File: src/rtl/sram_pkg.sv
// Shared types and default geometry for the 1-bit SRAM cell array
// and the scan reader that walks it.
package sram_pkg;

    localparam int SRAM_ADDR_W = 2;
    localparam int SRAM_DEPTH  = 4;
    localparam int SRAM_CNT_W  = 3;

    typedef enum logic [1:0] {
        IDLE = 2'd0,
        SCAN = 2'd1,
        HOLD = 2'd2
    } scan_state_e;

endpackage

File: src/rtl/sram_scan_reader.sv
// Walks SRAM addresses 0..DEPTH-1, packs the read bits into a word,
// counts the ones and offers the result on a valid/ready handshake.
module sram_scan_reader
    import sram_pkg::*;
#(
    parameter int ADDR_W = SRAM_ADDR_W,
    parameter int DEPTH  = SRAM_DEPTH,
    parameter int CNT_W  = SRAM_CNT_W
) (
    input  logic              clk,
    input  logic              rst,
    input  logic              start,
    output logic [ADDR_W-1:0] mem_addr,
    input  logic              mem_dout,
    output logic              busy,
    output logic              out_valid,
    input  logic              out_ready,
    output logic [DEPTH-1:0]  out_word,
    output logic [CNT_W-1:0]  out_ones
);

    scan_state_e       state_q, state_d;
    logic [ADDR_W-1:0] addr_q, addr_d;
    logic [DEPTH-1:0]  acc_word_q, acc_word_d;
    logic [CNT_W-1:0]  acc_ones_q, acc_ones_d;
    logic [DEPTH-1:0]  word_q, word_d;
    logic [CNT_W-1:0]  ones_q, ones_d;

    logic [DEPTH-1:0]  cap_word;
    logic [CNT_W-1:0]  cap_ones;
    logic              last;

    always_ff @(posedge clk) begin
        if (rst) begin
            state_q    <= IDLE;
            addr_q     <= '0;
            acc_word_q <= '0;
            acc_ones_q <= '0;
            word_q     <= '0;
            ones_q     <= '0;
        end else begin
            state_q    <= state_d;
            addr_q     <= addr_d;
            acc_word_q <= acc_word_d;
            acc_ones_q <= acc_ones_d;
            word_q     <= word_d;
            ones_q     <= ones_d;
        end
    end

    // Accumulator contents including the bit read this cycle.
    always_comb begin
        cap_word = acc_word_q;
        for (int i = 0; i < DEPTH; i++) begin
            if (addr_q == ADDR_W'(i)) begin
                cap_word[i] = mem_dout;
            end
        end
        cap_ones = acc_ones_q + CNT_W'(mem_dout);
        last     = (addr_q == ADDR_W'(DEPTH - 1));
    end

    always_comb begin
        state_d    = state_q;
        addr_d     = addr_q;
        acc_word_d = acc_word_q;
        acc_ones_d = acc_ones_q;
        word_d     = word_q;
        ones_d     = ones_q;
        unique case (state_q)
            IDLE: begin
                addr_d     = '0;
                acc_word_d = '0;
                acc_ones_d = '0;
                if (start) begin
                    state_d = SCAN;
                end
            end
            SCAN: begin
                acc_word_d = cap_word;
                acc_ones_d = cap_ones;
                if (last) begin
                    state_d = HOLD;
                    addr_d  = '0;
                    word_d  = cap_word;
                    ones_d  = cap_ones;
                end else begin
                    addr_d = addr_q + ADDR_W'(1);
                end
            end
            HOLD: begin
                if (out_ready) begin
                    state_d = IDLE;
                end
            end
            default: begin
                state_d = IDLE;
                addr_d  = '0;
            end
        endcase
    end

    assign mem_addr  = addr_q;
    assign busy      = (state_q != IDLE);
    assign out_valid = (state_q == HOLD);
    assign out_word  = word_q;
    assign out_ones  = ones_q;

endmodule

File: config.mk
export PLATFORM = asap7
export DESIGN_NAME = sram_scan_reader
export DESIGN_NICKNAME = d
export VERILOG_FILES = /design/src/rtl/sram_pkg.sv /design/src/rtl/sram_scan_reader.sv
export SDC_FILE = /design/constraint.sdc
export NUM_CORES = 1
export LEC_CHECK = 0
export ABC_AREA = 1
export BUFFER_PORTS_ARGS = -buffer_cell BUFx2_ASAP7_75t_R
export CAP_MARGIN = 30
export CORE_UTILIZATION = 55
export CORNER = BC
export CTS_BUF_LIST = BUFx16f_ASAP7_75t_R
export DETAILED_ROUTE_END_ITERATION = 6
export PLACE_DENSITY = 0.79
export SYNTH_ARGS = -nofsm -noshare
export SYNTH_HDL_FRONTEND = slang
export SYNTH_SLANG_ARGS = --single-unit
File: constraint.sdc
# times in ps, capacitances in fF
create_clock -name clk -period 190 [get_ports clk]
set_input_delay 38 -clock clk [delete_from_list [all_inputs] [get_ports clk]]
set_output_delay 38 -clock clk [all_outputs]
set_load 5 [all_outputs]
# == Word-level counts from Yosys, hierarchy flattened ==
# Index checks and enable logic that the tools add are counted.
# classes
addsub,2
eq_ne,8
n_mux,12
n_reduce_logical,6
# op_table
cell,count
$mux 2,4
$pmux 4 s2,1
$eq 2x2->1 const B,3
$pmux 2 s3,1
$pmux 3 s2,1
$eq 2x1->1 const B,2
$logic_not 2->1,2
$mux 1,4
$ne 2x2->1 const B,2
$pmux 2 s2,1
$reduce_bool 2->1,2
$add 3x1->3,1
$reduce_and 3->1,1
$add 2x1->2 const B,1
$ne 2x1->1 const B,1
$reduce_and 2->1,1
# word_totals
regBits,18
wordCells,34

# == Depth between registers and ports, before layout ==
# Gate-level depths: netlist of run 1.
# depth
depth_word,3
mapped_depth,7
depth_no_buf,6

# == Worst setup path before layout of run 1 ==
# Ideal clock, no wire load.
# synth_path
path_kind,register to register
from,register state_q[1]
to,"register ones_q[1], in the netlist out_ones[1]"
setup_ps,15.4
t_arrival_ps,137.0
t_required_ps,174.6
slack_ps,37.7
stages_incl_launch_ff,7
path_buffers,1
path_cell_list,DFFHQNx1 > BUFx12f > INVx8 > NOR2x2 > NAND2x2 > AO21x1 > AOI21x1
# synth_between
elab_chain_len,2
# synth_rtl
item,line_no,text
start: declaration,sram_scan_reader.sv:22,"scan_state_e state_q, state_d;"
start signal: assignment,sram_scan_reader.sv:42,state_q <= state_d;
$eq 2x1->1,sram_scan_reader.sv:70,unique case (state_q)
$reduce_and 2->1 (no source line),--,
end signal: assignment,sram_scan_reader.sv:47,ones_q <= ones_d;
end: declaration,sram_scan_reader.sv:27,"logic [CNT_W-1:0] ones_q, ones_d;"
# Every way passes these cells.
# A chain may end at the register's enable or synchronous reset.

# == Final worst setup path of run 1 ==
# layout_path
from,register state_q[1]
to,output out_valid
# layout_between
elab_chain_len,1
# layout_rtl
item,line_no,text
$eq 2x2->1,sram_scan_reader.sv:105,assign out_valid = (state_q == HOLD);
end: declaration,sram_scan_reader.sv:16,"output logic out_valid,"
# Every way passes these cells.

==> Flow_metrics.wiki, run 1 <==
{| class="wikitable"
! Metric !! Value
|-
| CP required || approximately 150 ps
|-
| Initial cell density of the core || approximately 57%
|-
| Cts hold-fix bufs || 0
|-
| Largest area contributor in the synthesized netlist || DFFHQNx1_ASAP7_75t_R
|-
| Capture point of the worst path || out_valid
|-
| Post-DRT Antenna Nets || 0
|-
| H-tree levels || 1
|-
| RSZ-0062 raised after global routing || no
|-
| Worst-case register-to-register setup slack || roughly 35 ps
|-
| Clock root buffer || BUFx16f_ASAP7_75t_R
|-
| Die ar. || about 48 sq um
|-
| Via count of the first global-routing pass || between 800 and 900
|-
| Total length of routed M3 wires || roughly 100 um
|-
| Buffering stage count on the worst path with inverters included || 1
|-
| Library cells used by synthesis || 21
|-
| Transition time of the tightest slew-check pin || about 70 ps
|-
| #FFs+latches synth || 17
|-
| Slew headroom || slightly below 80%
|-
| Outcome || complete, no violations
|-
| Post-layout worst setup margin || between 6 and 7 ps
|-
| Highest attainable clock frequency || ~5400 MHz
|-
| Hold path startpoint || mem_dout
|-
| CP Class || reg -> out
|-
| Share of cells above drive strength 1 || approximately 29%
|-
| First-pass GRT wire length || 367 um
|-
| Yosys top cell area share || about 37%
|-
| GRT Overall Usage || under 10%
|-
| Gate count of the mapped netlist || 108
|-
| Cell depth of the worst min-delay path || 3
|-
| Routed length on M2 || about 84 um
|-
| Final worst-path cycle share || between 90% and 100%
|-
| Largest stage delay, worst path || between 60 and 70 ps
|-
| Overall routed net length || between 200 and 250 um
|-
| Total number of nets in the final design || 134
|-
| Levels on crit path || 2
|-
| Drt pass-1 iters || 2
|-
| Largest clock skew in the final design || 1.07 ps
|-
| Setup WS pre-CTS || ~32 ps
|-
| Largest buffer count on any clock path || 2
|-
| Total overflow reported by the global router || 0
|-
| Minimum clock period || 184 ps
|-
| Number of failing hold endpoints at the final stage || 0
|-
| Die height || 6.95 um
|-
| I/O pins || 16
|-
| Count of synthesis-stage warnings from yosys || 1
|-
| Cell type group with the largest total delay on the critical path || flip-flops
|-
| Count of input and output buffers || 15
|-
| Cell Area, Synth || ~14 sq um
|-
| Worst reg2reg endpoint || mem_addr[0]
|-
| Series of cell instances along the critical path || NOR2x1, BUFx2
|-
| Detailed placer's ending HPWL || ~170 um
|-
| Ranking of synthesized cells by area || DFFHQNx1_ASAP7_75t_R, NAND2x1_ASAP7_75t_R, AOI21x1_ASAP7_75t_R, INVx1_ASAP7_75t_R, NOR2x1_ASAP7_75t_R
|-
| Cells on worst reg2reg path || 5
|-
| HP Class || in -> reg
|-
| Die Width || 6.95 um
|-
| Maximum number of pins on one net before global-route repair || 13
|-
| Post-Synthesis Mean Instance Area || approximately 0.13 sq um
|-
| Number of rows created at floorplan || 18
|-
| Register area share after synthesis || roughly 37%
|-
| Syn-to-layout area delta || 22.9%
|-
| Peak supply drop || 12.6 mV
|-
| DRC violations left || 0
|-
| Max Cap Viol || 0
|-
| Clock latency on the worst-skew pair || between 20 and 30 ps
|-
| Filler instances || between 100 and 150
|-
| Setup-failing EPs final || 0
|-
| Max Transition Viols Final || 0
|-
| Origin of the critical flop-to-flop path || state_q[1]
|-
| Maximum net fanout on the critical path || 6
|-
| Total power divided by cell area || about 23,000 nW/um^2
|-
| DR vias || about 880
|-
| Critical path origin || state_q[1]
|-
| Post-cts resize count || 0
|-
| GPL Wtd Cong || approximately 0.49
|-
| DR WL/cell || ~1.3 um
|-
| Critical path arrival || between 100 and 150 ps
|-
| Setup Fix Bufs, Post-CTS || 0
|-
| Leakage power || between 10 and 15 nW
|-
| Critical Path Start Type || register
|-
| Type of destination of the critical path || output pin
|-
| Number of buffers created by CTS || 3
|-
| Total inserted antenna cells || 0
|-
| Clock-pin slew of the registers on the worst-case setup and hold paths || ~7.5 ps
|-
| Post-Synthesis Net Count || about 110
|-
| Core Area || about 24 sq um
|-
| Critical-path top delay cell || DFFHQNx1_ASAP7_75t_R
|-
| TNS Setup || 0 ps
|-
| Vias per cell || ~5.3
|-
| Clk sink count || 17
|-
| TritonCTS clock tree || done
|-
| M4 wire length || around 20 um
|-
| Violation count after the first detailed-route iteration || 31
|}
==> how the worst min path moves through the flow <==
stage                        endpoint  slack [ps]
after floorplan           out_ones[0]          35
after global placement    out_ones[0]          36
after detailed placement  out_ones[0]          38
after CTS                 out_word[3]          34
after global routing      out_word[3]          35
final                     out_word[3]          35
==> worst reg2reg max path, stage by stage (launching register included) <==
cell and delay [ps]:
DFFHQNx1_ASAP7_75t_R 64, INVx8_ASAP7_75t_R 12, NOR2x2_ASAP7_75t_R 11, BUFx3_ASAP7_75t_R 22, OA21x2_ASAP7_75t_R 21, OA21x2_ASAP7_75t_R 15
==> placed cells by master, fill, tap and decap left out <==
cell	n
INVx8_ASAP7_75t_R	1
NOR3x1_ASAP7_75t_R	1
OA21x2_ASAP7_75t_R	4
BUFx16f_ASAP7_75t_R	3
OR2x2_ASAP7_75t_R	3
NAND2x2_ASAP7_75t_R	2
NAND2x1_ASAP7_75t_R	18
OAI21x1_ASAP7_75t_R	3
BUFx2_ASAP7_75t_R	15
AO21x1_ASAP7_75t_R	6
NOR2x1_ASAP7_75t_R	9
NOR2x2_ASAP7_75t_R	1
NAND3x1_ASAP7_75t_R	3
AND3x1_ASAP7_75t_R	2
BUFx3_ASAP7_75t_R	3
AOI22x1_ASAP7_75t_R	1
DFFHQNx1_ASAP7_75t_R	17
INVx1_ASAP7_75t_R	18
AND2x2_ASAP7_75t_R	2
AOI21x1_ASAP7_75t_R	13
INVx2_ASAP7_75t_R	1
INVx6_ASAP7_75t_R	1
XNOR2x2_ASAP7_75t_R	1
==> logic make-up (layout without fill, tap and decap cells) <==
kind of cell,count (synthesis),after routing,synth area share [%]
buffers and inverters,22,42,10.3
DFF,17,17,36.7
and+or+nand+nor,41,41,30.0
AOI/OAI and AO/OA,27,27,21.8
xor gates and xnor gates,1,1,1.19
==> metrics by stage <==
step	cells	total power, W	instance area, sq um	util [%]	hold slack [ps]
3_3_place_gp	160	0.000184	15.6	65.2	36.1
4_1_cts	164	0.000386	16.6	69.5	34.4
3_5_place_dp	160	0.000184	15.6	65.2	37.9
5_1_grt	164	0.000393	16.6	69.5	34.5
2_1_floorplan	108	0.000176	13.5	-	35.1
6_report	164	0.000385	16.6	69.5	34.5
==> metal layers <==
layer | global-route usage (%) | vias up | part of all wire [%]
M6 | 0 | 0 | 0
M3 | 11.8 | 38 | 47
M2 | 12.4 | 453 | 39
M1 | - | 375 | -
M7 | 0 | - | 0
M4 | 2.64 | 11 | 9.3
M5 | 2.43 | 0 | 3.7
==> Yosys cell counts <==
master	instances
BUFx2_ASAP7_75t_R	1
DFFHQNx1_ASAP7_75t_R	17
INVx1_ASAP7_75t_R	18
NOR3x1_ASAP7_75t_R	1
NAND3x1_ASAP7_75t_R	3
NAND2x2_ASAP7_75t_R	2
OA21x2_ASAP7_75t_R	4
BUFx12f_ASAP7_75t_R	1
NAND2x1_ASAP7_75t_R	18
AOI21x1_ASAP7_75t_R	13
NOR2x2_ASAP7_75t_R	1
INVx8_ASAP7_75t_R	1
XNOR2x2_ASAP7_75t_R	1
INVx6_ASAP7_75t_R	1
NOR2x1_ASAP7_75t_R	9
AND2x2_ASAP7_75t_R	2
OR2x2_ASAP7_75t_R	3
AOI22x1_ASAP7_75t_R	1
AO21x1_ASAP7_75t_R	6
AND3x1_ASAP7_75t_R	2
OAI21x1_ASAP7_75t_R	3
==> sequential cells by signal, indices dropped and copies added, names as in the netlist <==
name / cells
out_ones: 3
state_q: 2
acc_ones_q: 3
acc_word_q: 3
mem_addr: 2
out_word: 4
==> final cells by class <==
cell class | instances | area (sq um) | share of cell area [%]
clock buffers | 3 | 0.962 | 5.80
clock inverters | 1 | 0.0583 | 0.351
inverters | 20 | 1.05 | 6.33
multi-input cells | 69 | 7.16 | 43.1
flip-flops and latches | 17 | 4.96 | 29.9
well taps | 36 | 1.05 | 6.33
repair buffers | 18 | 1.36 | 8.17
==> power by group <==
part           total [W]  internal (W)  switching, W  leakage [nW]
Combinational  0.0000373     0.0000141     0.0000232          6.70
Sequential      0.000144      0.000140    0.00000409          2.79
Clock           0.000203      0.000146     0.0000575          1.01
Total           0.000385      0.000300     0.0000848          10.5
No activity file was read; power rests on OpenSTA's default activity.
==> run 2: changes to the inputs <==
--- a/config.mk
+++ b/config.mk
@@ -5,12 +5,13 @@
 export SDC_FILE = /design/constraint.sdc
 export NUM_CORES = 1
 export LEC_CHECK = 0
-export ABC_AREA = 1
+export ABC_AREA = 0
 export BUFFER_PORTS_ARGS = -buffer_cell BUFx2_ASAP7_75t_R
 export CAP_MARGIN = 30
 export CORE_UTILIZATION = 55
 export CORNER = BC
 export CTS_BUF_LIST = BUFx16f_ASAP7_75t_R
+export CTS_CLUSTER_SIZE = 14
 export DETAILED_ROUTE_END_ITERATION = 6
 export PLACE_DENSITY = 0.79
 export SYNTH_ARGS = -nofsm -noshare
==> run 2 against run 1 <==
  * First-iteration DRC count down 42%
  * Critical endpoint unchanged
  * Die area decreased by 3.3%
  * Wire length is 5.6% lower
  * Total power fell by 3.1%
  * Synthesized area down 4.5%
  * Core utilization is 0.19 points higher
  * Non-clock buffer count fell by 1
==> Flow_metrics.wiki, run 2 <==
{| class="wikitable"
! Metric !! Value
|-
| Total overflow reported by the global router || 0
|-
| Vias per cell || ~5.8
|-
| DR WL/cell || roughly 1.3 um
|-
| Library cells used by synthesis || 24
|-
| Number of rows created at floorplan || 17
|-
| Overall routed net length || 202 um
|-
| Leading post-synthesis cells by instance count || DFFHQNx1_ASAP7_75t_R, INVx1_ASAP7_75t_R, AOI21x1_ASAP7_75t_R, NAND2x1_ASAP7_75t_R, OR3x1_ASAP7_75t_R
|-
| HP Class || in -> reg
|-
| Internal power || ~0.00030 W
|-
| First-pass GRT wire length || approximately 360 um
|-
| Yosys top cell area share || slightly below 40%
|-
| Commonest non-fill, non-tap cell in the layout || INVx1_ASAP7_75t_R
|-
| Post-Synthesis Net Count || about 110
|-
| Clock share of power || 53.9%
|-
| Gate count of the mapped netlist || around 100
|-
| Violation count after the first detailed-route iteration || 18
|-
| Core Area || 22.1 sq um
|-
| Post-layout instance area || approximately 15 sq um
|-
| Share of cells above drive strength 1 || a little over a third
|-
| Syn-to-layout area delta || 19.2%
|-
| Outcome || complete, no violations
|-
| Clock root buffer || BUFx16f_ASAP7_75t_R
|-
| Post-placement cell area || between 10 and 15 sq um
|-
| Setup-failing EPs final || 0
|-
| Count of input and output buffers || 15
|-
| Number of buffers created by CTS || 3
|-
| Die height || 6.84 um
|-
| Minimum clock period || approximately 170 ps
|-
| Post-Synthesis Mean Instance Area || roughly 0.13 sq um
|-
| Hold WS || just under 30 ps
|-
| Critical Path Start Type || register
|-
| Largest clock skew in the final design || 1.12 ps
|-
| CP Class || reg -> out
|-
| Drt pass-1 iters || 2
|-
| Post-cts resize count || 0
|-
| Transition time of the tightest slew-check pin || between 50 and 60 ps
|-
| I/O pins || 16
|-
| Series of cell instances along the critical path || BUFx3, AND2x2, BUFx2
|-
| Switching power of the nets || roughly 0.000075 W
|-
| Peak supply drop || 11.1 mV
|-
| Highest attainable clock frequency || 5720 MHz
|-
| TNS Setup || 0 ps
|-
| GPL Wtd Cong || 0.480
|-
| Total inserted antenna cells || 0
|-
| Critical-path top delay cell || DFFHQNx1_ASAP7_75t_R
|-
| Clock latency on the worst-skew pair || around 28 ps
|-
| Die ar. || approximately 47 sq um
|-
| GRT Overall Usage || 5.78%
|-
| Final worst-path cycle share || 92.0%
|-
| Maximum net fanout on the critical path || 7
|-
| Flip-flop count of the largest register after layout || 4
|-
| DR vias || 880
|-
| Slew headroom || a little over four fifths
|-
| Comb power frac || under 10%
|-
| Largest area contributor in the synthesized netlist || DFFHQNx1_ASAP7_75t_R
|-
| Share of flip-flops with an asynchronous set or reset || 0%
|-
| Cell Area, Synth || 12.9 sq um
|-
| Clock-pin slew of the registers on the worst-case setup and hold paths || roughly 7.5 ps
|-
| #FFs+latches synth || 17
|-
| Setup Fix Bufs, Post-CTS || 0
|-
| Largest stage delay, worst path || 50 ps
|-
| Overall power || around 0.00037 W
|-
| Ranking of synthesized cells by area || DFFHQNx1_ASAP7_75t_R, AOI21x1_ASAP7_75t_R, INVx1_ASAP7_75t_R, NAND2x1_ASAP7_75t_R, OR3x1_ASAP7_75t_R
|-
| Count of synthesis-stage warnings from yosys || 1
|-
| Max Transition Viols Final || 0
|-
| Leakage power || between 9 and 10 nW
|-
| Initial cell density of the core || approximately three fifths
|-
| CP required || between 150 and 200 ps
|-
| TritonCTS clock tree || done
|-
| Post-DRT Antenna Nets || 0
|-
| Clk sink count || 17
|-
| Maximum number of pins on one net before global-route repair || 13
|-
| Buffering stage count on the worst path with inverters included || 2
|-
| Sequential share of power || about two fifths
|-
| RSZ-0062 raised after global routing || no
|-
| Largest buffer count on any clock path || 2
|-
| Total power divided by cell area || about 24,000 nW/um^2
|-
| H-tree levels || 1
|-
| Most used cells in the layout excluding fill and tap cells || INVx1_ASAP7_75t_R, DFFHQNx1_ASAP7_75t_R, BUFx2_ASAP7_75t_R
|-
| Die Width || between 6 and 7 um
|-
| Detailed placer's ending HPWL || between 150 and 200 um
|-
| Cell type group with the largest total delay on the critical path || flip-flops
|-
| Register area share after synthesis || between 30 and 40%
|-
| Via count of the first global-routing pass || roughly 840
|-
| DRC violations left || 0
|-
| Post-layout worst setup margin || between 15 and 20 ps
|-
| Number of failing hold endpoints at the final stage || 0
|-
| Cts hold-fix bufs || 0
|-
| Critical path arrival || about 140 ps
|-
| Total number of nets in the final design || 123
|-
| Type of destination of the critical path || output pin
|-
| Max Cap Viol || 0
|-
| Switching part of the total || 20.2%
|-
| Commonest register cell after synthesis || DFFHQNx1_ASAP7_75t_R
|-
| Setup WS pre-CTS || approximately 30 ps
|}
## run 2: metal layers
layer	track usage [%]	wire length (um)
M6	0	0
M7	0	0
M4	2.23	12
M3	11.1	99
M5	2.80	8
M2	12.2	81
## run 2: logic make-up after synthesis
logic type	synth area share, %
AND/OR/NAND/NOR	24.0
AO/OA/AOI/OAI	23.2
buffers and inverters	11.9
flip-flops	38.5
XOR/XNOR	2.49
## run 2: layout make-up
type                            instances  area, sq um
Inverter                               17        0.744
Clock inverter                          1       0.0437
Fill cell                             117         6.69
Timing Repair Buffer                   17         1.27
Clock buffer                            3        0.962
Tap cell                               34        0.991
Multi-Input combinational cell         62         6.40
Sequential cell                        17         4.96
## run 2: through the flow
step,util (%),instances
after floorplan,-,103
after global placement,65.1,147
after detailed placement,65.1,147
after CTS,69.7,151
after global routing,69.7,151
final,69.7,151
## run 2: final timing paths
kind	start	end	slack [ps]	cells past startpoint
max	state_q[0]	out_valid	15	3
min	out_ready	state_q[1]	29	3
min reg2reg	acc_word_q[2]	acc_word_q[2]	48	2
max reg2reg	mem_addr[0]	out_ones[1]	30	3
## run 2: power by group through the flow
stage	Combinational [W]	Sequential [W]	Clock (W)
after global placement	0.0000278	0.000147	0
final	0.0000280	0.000144	0.000201
after floorplan	0.0000262	0.000144	0
after global routing	0.0000291	0.000144	0.000207
after CTS	0.0000281	0.000144	0.000202
after detailed placement	0.0000279	0.000147	0
## run 2: tightest hold or removal path, delay by kind of cell
family                 cells  cell delay (ps)
buffers and inverters      1               10
AO/OA/AOI/OAI              1                7
AND/OR/NAND/NOR            1               12
==> run 3: changes to the inputs <==
--- a/config.mk
+++ b/config.mk
@@ -8,12 +8,12 @@
 export ABC_AREA = 0
 export BUFFER_PORTS_ARGS = -buffer_cell BUFx2_ASAP7_75t_R
 export CAP_MARGIN = 30
-export CORE_UTILIZATION = 55
+export CORE_UTILIZATION = 50
 export CORNER = BC
 export CTS_BUF_LIST = BUFx16f_ASAP7_75t_R
 export CTS_CLUSTER_SIZE = 14
 export DETAILED_ROUTE_END_ITERATION = 6
-export PLACE_DENSITY = 0.79
+export PLACE_DENSITY = 0.76
 export SYNTH_ARGS = -nofsm -noshare
 export SYNTH_HDL_FRONTEND = slang
 export SYNTH_SLANG_ARGS = --single-unit
==> constraint.sdc (replaced) <==
# times in ps, capacitances in fF
create_clock -name clk -period 160 [get_ports clk]
set_input_delay 32 -clock clk [delete_from_list [all_inputs] [get_ports clk]]
set_output_delay 32 -clock clk [all_outputs]
set_load 5 [all_outputs]
==> run 3 against run 2 <==
  * Final cell count increased by 8.6%
  * Largest cell class unchanged
  * Largest power group unchanged
  * Register-to-register slack got worse by 26 ps
  * Critical path depth unchanged
  * Core utilization decreased by 1.9 points
  * Total power increased by 21%
  * Via count increased by 2.4%
  * Setup slack got worse by 11 ps
  * Cell area increased by 7.6%
==> Flow_metrics.wiki, run 3 (synthesis gave the netlist of run 2 again) <==
{| class="wikitable"
! Metric !! Value
|-
| Drt pass-1 iters || 2
|-
| Violation count after the first detailed-route iteration || 3
|-
| Die ar. || around 50 sq um
|-
| Max Cap Viol || 0
|-
| Leakage power || about 11 nW
|-
| Maximum number of pins on one net before global-route repair || 13
|-
| Clk sink count || 17
|-
| CP required || about 130 ps
|-
| Overall power || approximately 0.00045 W
|-
| Number of buffers created by CTS || 3
|-
| Flip-flop count of the largest register after layout || 4
|-
| Clock-pin slew of the registers on the worst-case setup and hold paths || between 8 and 9 ps
|-
| First-pass GRT wire length || around 350 um
|-
| I/O pins || 16
|-
| Post-placement cell area || 15.1 sq um
|-
| Overall routed net length || roughly 210 um
|-
| Initial cell density of the core || around 53%
|-
| H-tree levels || 1
|-
| TNS Setup || 0 ps
|-
| Total number of nets in the final design || around 130
|-
| Total inserted antenna cells || 0
|-
| Total power divided by cell area || around 27,000 nW/um^2
|-
| Vias per cell || between 5 and 6
|-
| Minimum clock period || around 160 ps
|-
| Critical Path Start Type || register
|-
| Detailed placer's ending HPWL || 152 um
|-
| Setup-failing EPs final || 0
|-
| Outcome || complete, no violations
|-
| Critical path arrival || between 100 and 150 ps
|-
| Transition time of the tightest slew-check pin || just under 50 ps
|-
| Max Transition Viols Final || 0
|-
| Post-layout instance area || approximately 17 sq um
|-
| Share of cells above drive strength 1 || between 40% and 50%
|-
| Syn-to-layout area delta || 28.3%
|-
| Highest attainable clock frequency || between 6000 and 7000 MHz
|-
| Die Width || 7.08 um
|-
| Die height || around 7.1 um
|-
| Count of input and output buffers || 15
|-
| Largest clock skew in the final design || 1.68 ps
|-
| Final worst-path cycle share || between 90% and 100%
|-
| Peak supply drop || about 15 mV
|-
| Clock root buffer || BUFx16f_ASAP7_75t_R
|-
| Cts hold-fix bufs || 0
|-
| Total overflow reported by the global router || 0
|-
| HP Class || in -> reg
|-
| Most used cells in the layout excluding fill and tap cells || INVx1_ASAP7_75t_R, DFFHQNx1_ASAP7_75t_R, BUFx2_ASAP7_75t_R
|-
| Slew headroom || 84.9%
|-
| Number of rows created at floorplan || 18
|-
| Clock latency on the worst-skew pair || 28 ps
|-
| RSZ-0062 raised after global routing || no
|-
| GPL Wtd Cong || ~0.48
|-
| TritonCTS clock tree || done
|-
| CP Class || reg -> out
|-
| DRC violations left || 0
|-
| Post-DRT Antenna Nets || 0
|-
| Core Area || 24.4 sq um
|-
| GRT Overall Usage || about 5.5%
|-
| DR WL/cell || about 1.3 um
|-
| Number of failing hold endpoints at the final stage || 0
|-
| Type of destination of the critical path || output pin
|-
| Largest buffer count on any clock path || 2
|-
| Via count of the first global-routing pass || roughly 850
|-
| DR vias || 901
|-
| Maximum net fanout on the critical path || 12
|}
==> run 3: cell types whose count changed in the layout (fill, tap and decap cells not counted), sizes merged <==
cell | before | now
BUF | 20 | 31
==> run 3: path summary, 6_finish.rpt <==
path                                     to  slack, ps         from  depth (start not counted)
worst max-delay path                   busy          4   state_q[1]                          3
worst min-delay path             state_q[1]         22    out_ready                          3
worst max register to register  out_ones[1]          4   state_q[1]                          5
worst min register to register  out_ones[1]         48  out_ones[1]                          3
==> run 3: area by class of cell <==
cell class / count / area (sq um)
fill: 122 / 7.87
multi-input combinational: 62 / 6.40
sequential: 17 / 4.96
timing repair buffer: 28 / 2.36
tap: 36 / 1.05
clock buffer: 3 / 0.962
inverter: 17 / 0.744
clock inverter: 1 / 0.0583
==> run 3: power breakdown <==
| part | internal (W) | total [W] | switching, W | leakage, nW |
|---|---|---|---|---|
| Combinational | 0.0000201 | 0.0000419 | 0.0000218 | 7.53 |
| Clock | 0.000173 | 0.000241 | 0.0000682 | 1.01 |
| Sequential | 0.000166 | 0.000168 | 0.00000262 | 2.79 |
| Total | 0.000359 | 0.000451 | 0.0000926 | 11.3 |
==> run 3: metal layers <==
| layer | up-vias | global-route usage (%) | part of all wire, % | wire length, um |
|---|---|---|---|---|
| M7 | - | 0 | 0 | 0 |
| M6 | 0 | 0 | 0 | 0 |
| M5 | 0 | 2.05 | 3.3 | 7 |
| M4 | 11 | 2.34 | 9.6 | 20 |
| M3 | 46 | 11.1 | 49 | 102 |
| M2 | 458 | 11.1 | 37 | 78 |
| M1 | 386 | - | - | - |
==> run 3: critical path, stage by stage, from the launching register on <==
cell	delay, ps
DFFHQNx1_ASAP7_75t_R	40
BUFx6f_ASAP7_75t_R	20
NAND2x1_ASAP7_75t_R	13
BUFx2_ASAP7_75t_R	21
==> run 3: through the flow <==
step	utilization (%)	cells	hold WS [ps]	setup slack, ps
6_report	67.7	164	21.5	3.75
3_3_place_gp	61.8	156	47.2	17.7
4_1_cts	67.1	163	22.2	1.33
3_5_place_dp	61.8	156	47.3	14.2
5_1_grt	67.7	164	22.6	0.462
2_1_floorplan	-	103	36.9	12.1
==> run 3: timing repair <==
| item | in CTS | in global routing |
|---|---|---|
| cloned | 0 | 0 |
| resized for setup | 1 | 2 |
| endpoints found under the setup margin | 1 | 3 |
| setup buffers | 3 | 2 |
